===== src/rtl/control_sequencer.sv =====
// control_sequencer
// Instruction control unit. It accepts one instruction word at a time and
// decodes the opcode into one-hot datapath strobes. For memory and
// multi-cycle ALU operations it holds the strobe until the completion
// handshake arrives, or until a bounded wait expires.
//
// Ports
//   clk, rst           clock (rising edge), asynchronous active-low reset
//   CU_en, ir_valid    acceptance gate and instruction-valid qualifier
//   IR                 instruction word: opcode in the top OPC_W bits
//   ir_ready, busy     idle / instruction-in-flight indicators
//   flags              ALU status (Z=3, N=2, C=1, O=0), sampled in DECODE
//   mem_ack, alu_done  completion handshakes for waiting instructions
//   alu_op             ALU operation code
//   immediate, bra, RD, WR, alu_en, psh, pop, hlt, mov_en
//                      datapath strobes
//   imm_value, BADR    immediate and branch-target fields
//   ir9sel, ir0sel     IR[9] and IR[0]
//   illegal            one-cycle pulse for an unknown opcode
//   timeout_err        sticky flag, set when a wait expires
module control_sequencer #(
    parameter int IR_W     = 16,
    parameter int OPC_W    = 6,
    parameter int IMM_W    = 9,
    parameter int BADR_W   = 10,
    parameter int FLAG_W   = 4,
    parameter int WAIT_MAX = 255
) (
    input  logic              clk,
    input  logic              rst,
    input  logic              CU_en,
    input  logic [IR_W-1:0]   IR,
    input  logic              ir_valid,
    output logic              ir_ready,
    input  logic [FLAG_W-1:0] flags,
    input  logic              mem_ack,
    input  logic              alu_done,
    output logic [4:0]        alu_op,
    output logic              immediate,
    output logic              bra,
    output logic              RD,
    output logic              WR,
    output logic              alu_en,
    output logic              psh,
    output logic              pop,
    output logic              hlt,
    output logic              mov_en,
    output logic [IMM_W-1:0]  imm_value,
    output logic              ir9sel,
    output logic              ir0sel,
    output logic [BADR_W-1:0] BADR,
    output logic              busy,
    output logic              illegal,
    output logic              timeout_err
);

    localparam int CNT_W = $clog2(WAIT_MAX + 1);

    // Opcode encodings
    localparam logic [OPC_W-1:0] OP_NOP   = OPC_W'(6'h00);
    localparam logic [OPC_W-1:0] OP_ADDXY = OPC_W'(6'h01);
    localparam logic [OPC_W-1:0] OP_SUBXY = OPC_W'(6'h02);
    localparam logic [OPC_W-1:0] OP_ANDXY = OPC_W'(6'h03);
    localparam logic [OPC_W-1:0] OP_ORXY  = OPC_W'(6'h04);
    localparam logic [OPC_W-1:0] OP_XORXY = OPC_W'(6'h05);
    localparam logic [OPC_W-1:0] OP_MULXY = OPC_W'(6'h06);
    localparam logic [OPC_W-1:0] OP_DIVXY = OPC_W'(6'h07);
    localparam logic [OPC_W-1:0] OP_MODXY = OPC_W'(6'h08);
    localparam logic [OPC_W-1:0] OP_INC   = OPC_W'(6'h09);
    localparam logic [OPC_W-1:0] OP_DEC   = OPC_W'(6'h0A);
    localparam logic [OPC_W-1:0] OP_ADDRI = OPC_W'(6'h11);
    localparam logic [OPC_W-1:0] OP_SUBRI = OPC_W'(6'h12);
    localparam logic [OPC_W-1:0] OP_ANDRI = OPC_W'(6'h13);
    localparam logic [OPC_W-1:0] OP_ORRI  = OPC_W'(6'h14);
    localparam logic [OPC_W-1:0] OP_XORRI = OPC_W'(6'h15);
    localparam logic [OPC_W-1:0] OP_MULRI = OPC_W'(6'h16);
    localparam logic [OPC_W-1:0] OP_DIVRI = OPC_W'(6'h17);
    localparam logic [OPC_W-1:0] OP_MODRI = OPC_W'(6'h18);
    localparam logic [OPC_W-1:0] OP_MOVR  = OPC_W'(6'h20);
    localparam logic [OPC_W-1:0] OP_MOVI  = OPC_W'(6'h21);
    localparam logic [OPC_W-1:0] OP_LDR   = OPC_W'(6'h24);
    localparam logic [OPC_W-1:0] OP_STR   = OPC_W'(6'h25);
    localparam logic [OPC_W-1:0] OP_PSH   = OPC_W'(6'h26);
    localparam logic [OPC_W-1:0] OP_POP   = OPC_W'(6'h27);
    localparam logic [OPC_W-1:0] OP_BRA   = OPC_W'(6'h28);
    localparam logic [OPC_W-1:0] OP_JMP   = OPC_W'(6'h29);
    localparam logic [OPC_W-1:0] OP_RET   = OPC_W'(6'h2A);
    localparam logic [OPC_W-1:0] OP_BRZ   = OPC_W'(6'h2B);
    localparam logic [OPC_W-1:0] OP_BRN   = OPC_W'(6'h2C);
    localparam logic [OPC_W-1:0] OP_BRC   = OPC_W'(6'h2D);
    localparam logic [OPC_W-1:0] OP_BRO   = OPC_W'(6'h2E);
    localparam logic [OPC_W-1:0] OP_HLT   = OPC_W'(6'h30);

    // ALU operation codes
    localparam logic [4:0] ALU_NOP = 5'd0;
    localparam logic [4:0] ALU_ADD = 5'd1;
    localparam logic [4:0] ALU_SUB = 5'd2;
    localparam logic [4:0] ALU_AND = 5'd3;
    localparam logic [4:0] ALU_OR  = 5'd4;
    localparam logic [4:0] ALU_XOR = 5'd5;
    localparam logic [4:0] ALU_MUL = 5'd6;
    localparam logic [4:0] ALU_DIV = 5'd7;
    localparam logic [4:0] ALU_MOD = 5'd8;
    localparam logic [4:0] ALU_INC = 5'd9;
    localparam logic [4:0] ALU_DEC = 5'd10;

    // Bit positions in the packed strobe register
    localparam int S_BRA = 7;
    localparam int S_RD  = 6;
    localparam int S_WR  = 5;
    localparam int S_ALU = 4;
    localparam int S_PSH = 3;
    localparam int S_POP = 2;
    localparam int S_MOV = 1;
    localparam int S_IMM = 0;

    typedef enum logic [2:0] {IDLE, DECODE, EXEC, WAIT_MEM, WAIT_ALU, HALT} state_t;

    state_t           state_reg;
    logic [IR_W-1:0]  ir_reg;
    logic [CNT_W-1:0] cnt_reg;
    logic [7:0]       strobe_reg;

    logic [OPC_W-1:0] opcode;
    logic [7:0]       dec_strobe;
    logic [4:0]       dec_alu_op;
    logic             dec_hlt;
    logic             dec_illegal;
    logic             dec_mem_wait;
    logic             dec_alu_wait;
    logic             exec_ack;
    logic             wait_ack;

    assign {bra, RD, WR, alu_en, psh, pop, mov_en, immediate} = strobe_reg;
    assign opcode = ir_reg[IR_W-1 -: OPC_W];

    // The decode reads the latched IR, so it stays stable through EXEC and
    // the waits. The flags term only matters on the DECODE edge.
    always_comb begin
        dec_strobe   = '0;
        dec_alu_op   = ALU_NOP;
        dec_hlt      = 1'b0;
        dec_illegal  = 1'b0;
        dec_mem_wait = 1'b0;
        case (opcode)
            OP_NOP:   ;
            OP_ADDXY: dec_alu_op = ALU_ADD;
            OP_SUBXY: dec_alu_op = ALU_SUB;
            OP_ANDXY: dec_alu_op = ALU_AND;
            OP_ORXY:  dec_alu_op = ALU_OR;
            OP_XORXY: dec_alu_op = ALU_XOR;
            OP_MULXY: dec_alu_op = ALU_MUL;
            OP_DIVXY: dec_alu_op = ALU_DIV;
            OP_MODXY: dec_alu_op = ALU_MOD;
            OP_INC:   dec_alu_op = ALU_INC;
            OP_DEC:   dec_alu_op = ALU_DEC;
            OP_ADDRI: begin dec_alu_op = ALU_ADD; dec_strobe[S_IMM] = 1'b1; end
            OP_SUBRI: begin dec_alu_op = ALU_SUB; dec_strobe[S_IMM] = 1'b1; end
            OP_ANDRI: begin dec_alu_op = ALU_AND; dec_strobe[S_IMM] = 1'b1; end
            OP_ORRI:  begin dec_alu_op = ALU_OR;  dec_strobe[S_IMM] = 1'b1; end
            OP_XORRI: begin dec_alu_op = ALU_XOR; dec_strobe[S_IMM] = 1'b1; end
            OP_MULRI: begin dec_alu_op = ALU_MUL; dec_strobe[S_IMM] = 1'b1; end
            OP_DIVRI: begin dec_alu_op = ALU_DIV; dec_strobe[S_IMM] = 1'b1; end
            OP_MODRI: begin dec_alu_op = ALU_MOD; dec_strobe[S_IMM] = 1'b1; end
            OP_MOVR:  dec_strobe[S_MOV] = 1'b1;
            OP_MOVI:  begin dec_strobe[S_MOV] = 1'b1; dec_strobe[S_IMM] = 1'b1; end
            OP_LDR:   begin dec_strobe[S_RD]  = 1'b1; dec_mem_wait = 1'b1; end
            OP_STR:   begin dec_strobe[S_WR]  = 1'b1; dec_mem_wait = 1'b1; end
            OP_PSH:   begin dec_strobe[S_PSH] = 1'b1; dec_mem_wait = 1'b1; end
            OP_POP:   begin dec_strobe[S_POP] = 1'b1; dec_mem_wait = 1'b1; end
            OP_BRA, OP_JMP, OP_RET: dec_strobe[S_BRA] = 1'b1;
            OP_BRZ:   dec_strobe[S_BRA] = flags[3];
            OP_BRN:   dec_strobe[S_BRA] = flags[2];
            OP_BRC:   dec_strobe[S_BRA] = flags[1];
            OP_BRO:   dec_strobe[S_BRA] = flags[0];
            OP_HLT:   begin dec_strobe[S_BRA] = 1'b1; dec_hlt = 1'b1; end
            default:  dec_illegal = 1'b1;
        endcase
        // Every XY/RI/INC/DEC form carries a non-NOP ALU code
        if (dec_alu_op != ALU_NOP) begin
            dec_strobe[S_ALU] = 1'b1;
        end
        dec_alu_wait = (dec_alu_op == ALU_MUL) || (dec_alu_op == ALU_DIV) ||
                       (dec_alu_op == ALU_MOD);
    end

    assign exec_ack = dec_mem_wait ? mem_ack : alu_done;
    assign wait_ack = (state_reg == WAIT_MEM) ? mem_ack : alu_done;

    always_ff @(posedge clk or negedge rst) begin
        if (!rst) begin
            state_reg   <= IDLE;
            ir_reg      <= '0;
            cnt_reg     <= '0;
            strobe_reg  <= '0;
            ir_ready    <= 1'b1;
            busy        <= 1'b0;
            hlt         <= 1'b0;
            illegal     <= 1'b0;
            timeout_err <= 1'b0;
            alu_op      <= ALU_NOP;
            imm_value   <= '0;
            ir9sel      <= 1'b0;
            ir0sel      <= 1'b0;
            BADR        <= '0;
        end else begin
            case (state_reg)
                IDLE: begin
                    if (CU_en && ir_valid) begin
                        ir_reg    <= IR;
                        state_reg <= DECODE;
                        ir_ready  <= 1'b0;
                        busy      <= 1'b1;
                    end
                end
                DECODE: begin
                    imm_value  <= ir_reg[IMM_W-1:0];
                    BADR       <= ir_reg[BADR_W-1:0];
                    ir9sel     <= ir_reg[9];
                    ir0sel     <= ir_reg[0];
                    alu_op     <= dec_alu_op;
                    strobe_reg <= dec_strobe;
                    hlt        <= dec_hlt;
                    illegal    <= dec_illegal;
                    state_reg  <= EXEC;
                end
                EXEC: begin
                    illegal <= 1'b0;
                    if (dec_hlt) begin
                        // hlt stays set; bra is only a one-cycle redirect
                        strobe_reg <= '0;
                        busy       <= 1'b0;
                        state_reg  <= HALT;
                    end else if ((dec_mem_wait || dec_alu_wait) && !exec_ack) begin
                        cnt_reg   <= '0;
                        state_reg <= dec_mem_wait ? WAIT_MEM : WAIT_ALU;
                    end else begin
                        strobe_reg <= '0;
                        busy       <= 1'b0;
                        ir_ready   <= 1'b1;
                        state_reg  <= IDLE;
                    end
                end
                WAIT_MEM, WAIT_ALU: begin
                    cnt_reg <= cnt_reg + CNT_W'(1);
                    // An ack on the last permitted cycle still wins over timeout
                    if (wait_ack || (cnt_reg == CNT_W'(WAIT_MAX - 1))) begin
                        if (!wait_ack) begin
                            timeout_err <= 1'b1;
                        end
                        strobe_reg <= '0;
                        busy       <= 1'b0;
                        ir_ready   <= 1'b1;
                        state_reg  <= IDLE;
                    end
                end
                HALT: ;
                default: begin
                    strobe_reg <= '0;
                    busy       <= 1'b0;
                    ir_ready   <= 1'b1;
                    state_reg  <= IDLE;
                end
            endcase
        end
    end

endmodule


===== config.mk =====
export PLATFORM = ihp-sg13g2
export DESIGN_NAME = control_sequencer
export DESIGN_NICKNAME = d
export VERILOG_FILES = /design/src/rtl/control_sequencer.sv
export SDC_FILE = /design/constraint.sdc
export NUM_CORES = 1
export LEC_CHECK = 0
export BUFFER_PORTS_ARGS = -buffer_cell sg13g2_buf_2
export CAP_MARGIN = 20
export CORE_ASPECT_RATIO = 0.8
export CORE_MARGIN = 35
export CORE_UTILIZATION = 60
export CTS_BUF_LIST = sg13g2_buf_4 sg13g2_buf_8
export CTS_CLUSTER_DIAMETER = 50
export DETAILED_ROUTE_END_ITERATION = 16
export PLACE_DENSITY = 0.89
export SLEW_MARGIN = 25
export SYNTH_ARGS = -nofsm -noshare
export SYNTH_HDL_FRONTEND = slang
export SYNTH_SLANG_ARGS = --single-unit

===== constraint.sdc =====
create_clock -name clk -period 1.6 [get_ports clk]
set_input_delay 0.48 -clock clk [delete_from_list [all_inputs] [get_ports clk]]
set_output_delay 0.48 -clock clk [all_outputs]
set_load 0.03 [all_outputs]

# Yosys cells after proc, flatten, opt, wreduce, memory -nomap -nowiden
# Index checks and enable logic that the tools add are counted.
dict set report classes {
  add_sub_neg 1
  n_eq_ne 47
  muxes 38
  n_bitwise 4
  n_reduce_logical 35
}
# op count
set ops {}
lappend ops {{$eq 6x6->1 const B} 14}
lappend ops {{$eq 6x5->1 const B} 8}
lappend ops {{$mux 8} 5}
lappend ops {{$pmux 4 s10} 1}
lappend ops {{$reduce_or 33->1} 1}
lappend ops {{$pmux 8 s4} 1}
lappend ops {{$eq 6x3->1 const B} 4}
lappend ops {{$reduce_or 2->1} 12}
lappend ops {{$mux 1} 20}
lappend ops {{$eq 6x4->1 const B} 3}
lappend ops {{$pmux 8 s2} 1}
lappend ops {{$mux 3} 5}
lappend ops {{$pmux 3 s5} 1}
lappend ops {{$eq 6x2->1 const B} 2}
lappend ops {{$reduce_and 3->1} 4}
lappend ops {{$eq 5x3->1 const B} 2}
lappend ops {{$ne 2x2->1 const B} 5}
lappend ops {{$reduce_or 9->1} 1}
lappend ops {{$add 8x1->8 const B} 1}
lappend ops {{$eq 8x8->1 const B} 1}
lappend ops {{$pmux 1 s4} 2}
lappend ops {{$reduce_or 4->1} 2}
lappend ops {{$eq 3x2->1 const B} 2}
lappend ops {{$eq 3x3->1 const B} 2}
lappend ops {{other kinds (17)} 25}
dict set report totals {
  reg_bits 66
  input_bits 26
  output_inout_bits 39
  word_cells 139
}

# Depth between registers and ports, before layout
# Gate-level depths: netlist of the first run.
dict set report depth {
  word_depth 11
  depth_mapped 7
  depth_no_buf 5
}

# Least setup slack after synthesis of the first run
# Ideal clock, no wire load.
dict set report synth_path {
  kind {input -> register}
  startpoint {input ir_valid}
  endpoint {register ir_reg[10]}
  setup_ns 0.122
  arrival_time_ns 0.998
  required_ns 1.478
  slack_ns 0.480
  path_stages 5
  n_path_buf 2
  path_cell_list {nand2_1 > nand2b_1 > buf_4 > buf_4 > mux2_1}
}
dict set report synth_between {
  elab_chain_len 2
}
# element line_no
set synth_rtl {}
lappend synth_rtl {{start, declared} 33} ;# input logic ir_valid,
lappend synth_rtl {{$logic_and 1x1->1} 209} ;# if (CU_en && ir_valid) begin
lappend synth_rtl {{$reduce_and 2->1 (no line)} --}
lappend synth_rtl {{end signal, assigned} 193} ;# ir_reg <= '0;
lappend synth_rtl {{end signal, assigned} 210} ;# ir_reg <= IR;
lappend synth_rtl {{end, declared} 120} ;# logic [IR_W-1:0] ir_reg;
# No other way between the ends.
# A chain may end at the register's enable or synchronous reset.

# Final worst setup path of the first run
dict set report layout_path {
  startpoint {register state_reg[2]}
  endpoint {register cnt_reg[1]}
}
dict set report layout_between {
  elab_chain_len 4
  word_cells_on_any_way 9
  classes_between {eq/ne: 5; mux: 1; reduce/logical: 3}
}
# element line_no
set layout_rtl {}
lappend layout_rtl {{start, declared} 119} ;# state_t state_reg;
lappend layout_rtl {{start signal, assigned} 236} ;# state_reg <= dec_mem_wait ? WAIT_MEM : WAIT_ALU;
lappend layout_rtl {{$eq 3x2->1 or $eq 3x3->1 (tied branches)} 207} ;# case (state_reg)
lappend layout_rtl {{$reduce_or 2->1} 207}
lappend layout_rtl {{$reduce_bool 2->1 (no line)} --}
lappend layout_rtl {{$reduce_and 3->1 (no line)} --}
lappend layout_rtl {{end signal, assigned} 245} ;# cnt_reg <= cnt_reg + CNT_W'(1);
lappend layout_rtl {{end, declared} 121} ;# logic [CNT_W-1:0] cnt_reg;
# Parallel ways exist; a longest one is shown, timed or not.

==> run summary, run 1 <==
Hold Crit Endpoint: timeout_err
Worst path slowest cell: a221oi_1
Commonest register cell after synthesis: dfrbpq_1
Hold Fails Final Rpt: 0
Post-synthesis sequential area ratio: 0.5239
Final setup fails: 0
Static Leak: 167.2 nW
Clk sinks: 54
FILL cells: 316
Mapped cell area: 5049 µm²
H-Tree Depth: 3
Max-fanout violation count: 0
Max Root-Sink Buffers: 2
Post-detail-place hpwl: 8627 µm
Hold path startpoint: timeout_err
FF-to-FF End: cnt_reg[1]
Mapped Cells: 281
Crit-path max FO: 8
Post-Route WL: 10380 µm
Routed WL per cell: 29.23 µm
Cts repair resizes: 0
CP bufs+invs: 1
Total power: 2.286 mW
Yosys cell types: 36
CP endpoint kind: register
Largest stage delay, worst path: 0.34 ns
Vias in the first global route: 2332
Crit start category: register
Die Y: 152.1 µm
Synthesized Nets: 307
Post-CTS Setup Bufs: 0
Global placer's final weighted congestion: 0.5463
Worst reg2reg setup slack: 0.24 ns
Residual DRC: 0
Worst path required time: 1.70 ns
Cell family with most CP delay: compound AO/OA/AOI/OAI gates
Worst setup path class: reg2reg
Max_slew headroom: 0.8156
Via count: 2209
VDD IR max: 3.290 mV
Standard-cell rows: 20
Outcome: finished clean
Ratio of cells with drive above 1 in the final layout: 0.2394
Area contributors post-synth: dfrbpq_1 (52%), mux2_1 (11%), o21ai_1 (6.1%)
Reg clk slew, reported paths: 0.05 ns
CTS tree: done
Core box area: 7729 µm²
Later-pin clock latency in the skew report: 0.23 ns
First-pass GRT wire length: 15340 µm
Post-CTS Hold Fix Bufs: 0
Detail Route Antenna Nets: 0
Final #Nets: 381
Fmax: 734.7 MHz
# IOs: 65
Yosys Warn Count: 1
Max Transition Viols Final: 0
Arr. time, crit path: 1.47 ns
Unrepaired setup endpoints after global routing: no
Synth Register Bits: 54
Die area: 26240 µm²
Tap cell count: 0
Tmin final: 1.361 ns
Largest net degree at the start of global routing: 9
Hold depth: 1
GRT Overall Usage: 0.05183
Gr ovfl total: 0
Synth area leader: dfrbpq_1
Setup ws final: 0.2388 ns
Syn avg cell area: 17.97 µm²
PwrDens: 402.6 nW/µm²
Synth top area share: 0.5239
Buffers on Ports: 63
Area Overhead vs Synth: 12.47%
Number of diodes: 0
Max-cap viol count: 0
Initial core utilization: 0.6533
Setup TNS: 0 ns
Pre-CTS WS: 0.2498 ns
CP most frequent cell: o21ai_1
Initial DRC Count: 94
Most common cell in the netlist: dfrbpq_1
Clock root buffer: buf_4
CP cell instances: buf_1 -> mux2_1 -> a221oi_1 -> o21ai_1 -> o21ai_1
Hold Path Class: reg2reg
Fin crit share: 0.8507
Max reg flops: 16
Reg-to-Reg Start: state_reg[2]
Clk_skew: 0.003816 ns
TritonCTS Buffers: 9
Antenna violations before repair: 0
Top post-synthesis cells by count: dfrbpq_1 (54), o21ai_1 (34), mux2_1 (30)
DR pass1 iterations: 4
Drt via density: 6.223
Die W: 172.6 µm
Register-to-Register Path Depth: 5
Least-Margin Pin Slew: 0.4625 ns
-- per-layer routing --
| layer | GRT usage | up-vias | routed length [µm] |
|---|---|---|---|
| Metal3 | 0.09465 | 51 | 5065 |
| Metal1 | - | 1150 | - |
| Metal4 | 0.001800 | 2 | 233 |
| Metal2 | 0.1121 | 1006 | 5072 |
| Metal5 | 0 | - | 4 |
-- cells by family after synthesis --
| group | after synthesis | share of synthesized area |
|---|---|---|
| simple gates | 84 | 0.1563 |
| compound gates | 61 | 0.1189 |
| flops | 54 | 0.5239 |
| buf+inv | 47 | 0.07905 |
| mux | 31 | 0.1118 |
| xor+xnor | 3 | 0.008624 |
| other cells | 1 | 0.001437 |
-- how the worst max path moves through the flow --
stage / endpoint / slack (ns) / start / depth (start not counted)
6_report: cnt_reg[1] / 0.24 / state_reg[2] / 5
5_1_grt: cnt_reg[1] / 0.13 / state_reg[2] / 5
4_1_cts: cnt_reg[1] / 0.24 / state_reg[2] / 5
3_5_place_dp: cnt_reg[3] / 0.25 / mem_ack / 5
3_3_place_gp: cnt_reg[0] / 0.30 / mem_ack / 4
2_1_floorplan: ir_reg[10] / 0.48 / ir_valid / 5
-- worst reg2reg max path, stage by stage (launching register included) --
cell and delay [ns]:
dfrbpq_1 0.27, buf_1 0.16, mux2_1 0.26, a221oi_1 0.34, o21ai_1 0.14, o21ai_1 0.06
-- per-stage QoR --
stage                     instance area, µm²  std cells  hold slack, ns  utilization
after global placement                  5538        344          0.2734       0.7164
after detailed placement                5538        344          0.2840       0.7164
after floorplan                         5049        281          0.2863            -
after CTS                               5679        355          0.2983       0.7347
final                                   5679        355          0.2927       0.7347
after global routing                    5679        355          0.3101       0.7347
-- area by class of cell --
cell class	count	area, µm²	share of cell area
Clock buffer	9	130.6	0.02300
Sequential cell	54	2645	0.4658
Clock inverter	2	10.89	0.001917
Multi-Input combinational cell	179	1998	0.3518
Tie cell	1	7.258	0.001278
Inverter	21	116.1	0.02045
Timing Repair Buffer	89	771.1	0.1358
-- where the power goes --
part / switching (mW) / internal [mW]
registers: 0 / 1.76
clock network: 0.270 / 0.211
logic: 0.0276 / 0.0219
-- cells in the final DEF, fill, tap and decap left out, types with 10 or more instances in the layout --
cell,netlist,layout
buf_2,1,65
nand2_1,14,14
buf_1,16,23
o21ai_1,34,34
buf_4,6,10
a21oi_1,12,12
inv_1,20,22
mux2_1,30,30
nor2_1,15,15
dfrbpq_1,54,54
(Power assumes the default switching activity.)
==> run 2, diff against run 1 <==
ABC_AREA = 1   (was unset)
CORE_UTILIZATION = 61   (was 60)
PLACE_DENSITY = 0.95   (was 0.89)
==> run 2 against run 1 <==
Against the previous run: critical path depth up 3; register-to-register slack worse by 0.05 ns; via count grew 7.1%; combinational power shrank 2%; global-route usage about the same; clock-buffer cell count is the same; total power decreased by 2.3%; non-clock buffer count fell by 4; clock power about the same; largest cell class unchanged.
==> run summary, run 2 <==
Standard-cell rows: 20
VDD IR max: 5.786 mV
Reg clk slew, reported paths: 0.05 ns
Crit path launch: ir_reg[11]
Worst path slowest cell: nand3_1
Antenna violations before repair: 0
Commonest non-fill, non-tap cell in the layout: buf_2
Area Overhead vs Synth: 13.83%
Clk sinks: 54
Via count: 2366
Max Root-Sink Buffers: 2
CP cell instances: inv_1 -> nor2_1 -> nand2_1 -> nand2_1 -> a21oi_2 -> nand3_1 -> nand2_2 -> nand2_2
Top post-synthesis cells by count: nor2_1 (57), dfrbpq_1 (54), nand2_1 (41)
DP Area: 5666 µm²
Final setup fails: 0
Mapped cell area: 5102 µm²
Max_slew headroom: 0.8032
Post-synthesis sequential area ratio: 0.5185
Core box area: 7693 µm²
TritonCTS Buffers: 9
Routed WL per cell: 24.11 µm
Detail Route Antenna Nets: 0
Post-route cell area: 5808 µm²
Number of diodes: 0
Setup TNS: 0 ns
Area contributors post-synth: dfrbpq_1 (52%), nor2_1 (8.1%), nand2_2 (6.8%)
Clk_skew: 0.01043 ns
Drt via density: 5.593
Post-Route WL: 10200 µm
Least-Margin Pin Slew: 0.4934 ns
Hold Fails Final Rpt: 0
Reg-to-Reg Start: ir_reg[11]
Finished Core Util: 0.7550
Arr. time, crit path: 1.53 ns
CTS tree: done
Most frequent cells in the layout: buf_2 (63), nor2_1 (57), dfrbpq_1 (54)
Gr ovfl total: 0
# IOs: 65
Outcome: finished clean
Worst setup path class: reg2reg
Ratio of cells with drive above 1 in the final layout: 0.2695
Post-detail-place hpwl: 8550 µm
Hold Path Class: reg2reg
Mapped Cells: 348
Unrepaired setup endpoints after global routing: no
Largest stage delay, worst path: 0.43 ns
CP bufs+invs: 1
H-Tree Depth: 3
FILL cells: 340
Later-pin clock latency in the skew report: 0.24 ns
Largest net degree at the start of global routing: 9
Synth top area share: 0.5185
Yosys cell types: 26
Fmax: 706.4 MHz
Synthesized Nets: 374
CP endpoint kind: register
Die Y: 151.8 µm
Cts repair resizes: 0
Max-cap viol count: 0
Post-CTS Hold Fix Bufs: 0
Cell family with most CP delay: simple AND/OR/NAND/NOR gates
Post-CTS Setup Bufs: 0
Tap cell count: 0
Max-fanout violation count: 0
GRT Overall Usage: 0.05183
Static Leak: 156.5 nW
First-pass GRT wire length: 15320 µm
Max Transition Viols Final: 0
Initial core utilization: 0.6632
Final #Nets: 449
Synth Register Bits: 54
Most common cell in the netlist: nor2_1
Vias in the first global route: 2405
DR pass1 iterations: 4
Yosys Warn Count: 1
Die area: 26150 µm²
Max reg flops: 16
Buffers on Ports: 63
Clock root buffer: buf_4
Hold path startpoint: ir_reg[5]
PwrDens: 384.4 nW/µm²
Global placer's final weighted congestion: 0.5576
Initial DRC Count: 119
Worst path required time: 1.72 ns
Fin Hold WS: 0.2906 ns
Tmin final: 1.416 ns
Crit-path max FO: 8
Commonest register cell after synthesis: dfrbpq_1
Total power: 2.233 mW
Fin crit share: 0.8848
Residual DRC: 0
Synth area leader: dfrbpq_1
Crit start category: register
Die W: 172.3 µm
Syn avg cell area: 14.66 µm²
## run 2: worst paths after layout
path	end	slack, ns	cells past startpoint
max	strobe_reg[3]	0.18	8
min	imm_value[5]	0.29	2
max reg2reg	strobe_reg[3]	0.18	8
min reg2reg	imm_value[5]	0.29	2
max in group asynchronous	ir_reg[12]	0.74	3
min in group asynchronous	timeout_err	0.49	1
## run 2: worst register-to-register path, stage by stage, from the launching register on
cell	delay, ns
dfrbpq_1	0.25
inv_1	0.10
nor2_1	0.07
nand2_1	0.07
nand2_1	0.11
a21oi_2	0.13
nand3_1	0.43
nand2_2	0.10
nand2_2	0.06
## run 2: area by class of cell
type                    count  area (µm²)  area share
clock buffers               9       130.6     0.02249
clock inverters             2       10.89    0.001874
inverters                  38       212.3     0.03655
multi-input cells         234        2054      0.3536
flip-flops and latches     54        2645      0.4555
tie cells                   1       7.258    0.001250
repair buffers             85       747.5      0.1287
## run 2: power by group
part / switching (mW) / total (mW) / internal (mW)
sequential: 0 / 1.70 / 1.70
combinational: 0.0257 / 0.0486 / 0.0228
clock: 0.271 / 0.482 / 0.211
## run 2: per-stage QoR
step | setup slack (ns) | instances
after floorplan | 0.5025 | 348
after detailed placement | 0.1160 | 412
final | 0.1843 | 423
after CTS | 0.2056 | 423
after global routing | 0.06858 | 423
after global placement | 0.2082 | 412
## run 2: routing by layer
metal	share of wire	wire (µm)	GRT usage	vias up
Metal1	-	-	-	1280
Metal2	0.46	4697	0.1092	1038
Metal3	0.51	5246	0.09843	48
Metal4	0.025	255	0.0001642	0
Metal5	0	0	0	-
## run 2: kinds of logic after synthesis
logic type | synth area share
other | 0.001422
muxes | 0.003556
buffers and inverters | 0.07753
and+or+nand+nor | 0.3201
AOI/OAI and AO/OA | 0.07893
DFF | 0.5185
==> run 3, diff against run 2 <==
REMOVE_ABC_BUFFERS = 1   (was unset)
SETUP_SLACK_MARGIN = 0.2   (was unset)
==> run 3 against run 2 <==
Against the previous run: clock-buffer cell count did not move; critical path depth did not move; non-clock buffer count fell by 1; combinational power barely moved; clock power fell by 1%; utilization rose by 0.19 points; first-iteration DRC count rose by 69%; highest routed layer unchanged; global-route usage rose by 0.22 points; worst hold slack improved by 0.0010 ns; cell count fell by 0.24%; via count rose by 2.1%; flip-flop and latch count did not move.
==> run summary, run 3 (synthesis gave the netlist of run 2 again) <==
Final #Nets: 448
Max_slew headroom: 0.8978
Later-pin clock latency in the skew report: 0.24 ns
Crit start category: register
Initial DRC Count: 201
Cell family with most CP delay: simple AND/OR/NAND/NOR gates
TritonCTS Buffers: 9
Max Root-Sink Buffers: 2
Core box area: 7693 µm²
Hold Path Class: reg2reg
Tmin final: 1.293 ns
Clock root buffer: buf_4
Area Overhead vs Synth: 14.12%
Fin crit share: 0.8082
Tap cell count: 0
Initial core utilization: 0.6632
Reg clk slew, reported paths: 0.06 ns
Largest net degree at the start of global routing: 9
Static Leak: 151.2 nW
Finished Core Util: 0.7568
Residual DRC: 0
Routed WL per cell: 25.08 µm
First-pass GRT wire length: 15990 µm
Setup ws final: 0.3068 ns
# IOs: 65
Drt via density: 5.723
Total power: 2.227 mW
Hold Fails Final Rpt: 0
Unrepaired setup endpoints after global routing: no
GRT Overall Usage: 0.05402
H-Tree Depth: 3
Max reg flops: 16
Global placer's final weighted congestion: 0.5401
Gr ovfl total: 0
Die Y: 151.8 µm
Clk_skew: 0.01098 ns
Crit path launch: state_reg[1]
Commonest non-fill, non-tap cell in the layout: buf_2
Post-CTS Hold Fix Bufs: 0
Pre-CTS WS: 0.1159 ns
Arr. time, crit path: 1.41 ns
Worst setup path class: reg2reg
Hold path startpoint: strobe_reg[6]
Ratio of cells with drive above 1 in the final layout: 0.2796
CTS tree: done
Buffers on Ports: 63
Via count: 2415
Fmax: 773.3 MHz
Final setup fails: 0
Die area: 26150 µm²
Max-fanout violation count: 0
Max Transition Viols Final: 0
Worst path slowest cell: dfrbpq_1
Worst path required time: 1.71 ns
Post-detail-place hpwl: 8853 µm
Die W: 172.3 µm
Largest stage delay, worst path: 0.30 ns
Least-Margin Pin Slew: 0.2563 ns
Most frequent cells in the layout: buf_2 (64), nor2_1 (57), dfrbpq_1 (54)
Number of diodes: 0
VDD IR max: 6.502 mV
PwrDens: 382.4 nW/µm²
CP bufs+invs: 2
Standard-cell rows: 20
Vias in the first global route: 2478
Antenna violations before repair: 0
Crit-path max FO: 8
Max-cap viol count: 0
Clk sinks: 54
DR pass1 iterations: 4
Detail Route Antenna Nets: 0
FILL cells: 363
CP cell instances: inv_1 -> nor3_2 -> inv_1 -> nor2_1 -> a21oi_2 -> and2_1 -> nand2_2 -> nand2_2
Reg-to-Reg Start: state_reg[1]
Setup TNS: 0 ns
Outcome: finished clean
CP endpoint kind: register
Post-Route WL: 10580 µm
[run 3: final timing paths]
kind | depth (start not counted) | slack (ns) | end
max in group asynchronous | 3 | 0.69 | strobe_reg[4]
max | 8 | 0.31 | cnt_reg[1]
min in group asynchronous | 1 | 0.51 | alu_op[2]
min | 2 | 0.29 | strobe_reg[6]
min reg2reg | 2 | 0.29 | strobe_reg[6]
max reg2reg | 8 | 0.31 | cnt_reg[1]
[run 3: power breakdown]
part	switching (mW)	internal [mW]
registers	0	1.70
clock network	0.265	0.211
logic	0.0258	0.0228
[run 3: worst register-to-register path: cells and delay by family (launching register included)]
kind,cells,stage delay [ns]
AOI/OAI and AO/OA,1,0.11
buffers and inverters,2,0.20
DFF,1,0.30
and+or+nand+nor,5,0.56
[run 3: repair_timing]
action	in CTS	in global routing
endpoints found under the setup margin	0	23
setup buffers	0	1
resized for setup	0	2
[run 3: layout make-up]
cell class,instances,area (µm²),share of cell area
sequential,54,2645,0.4543
multi-input combinational,234,2067,0.3549
timing repair buffer,84,749.3,0.1287
tie,1,7.258,0.001246
clock inverter,2,10.89,0.001870
inverter,38,212.3,0.03646
clock buffer,9,130.6,0.02244
[run 3: routing by layer]
layer,global-route usage,wire (µm)
Metal2,0.1218,5209
Metal3,0.09614,5164
Metal4,0,209
Metal5,0,0
[run 3: stage by stage]
stage | cell area, µm² | std cells | hold WS, ns
after floorplan | 4919 | 327 | 0.2660
after detailed placement | 5654 | 410 | 0.2797
after global routing | 5822 | 422 | 0.3079
after CTS | 5795 | 421 | 0.2932
final | 5822 | 422 | 0.2916
after global placement | 5654 | 410 | 0.2729
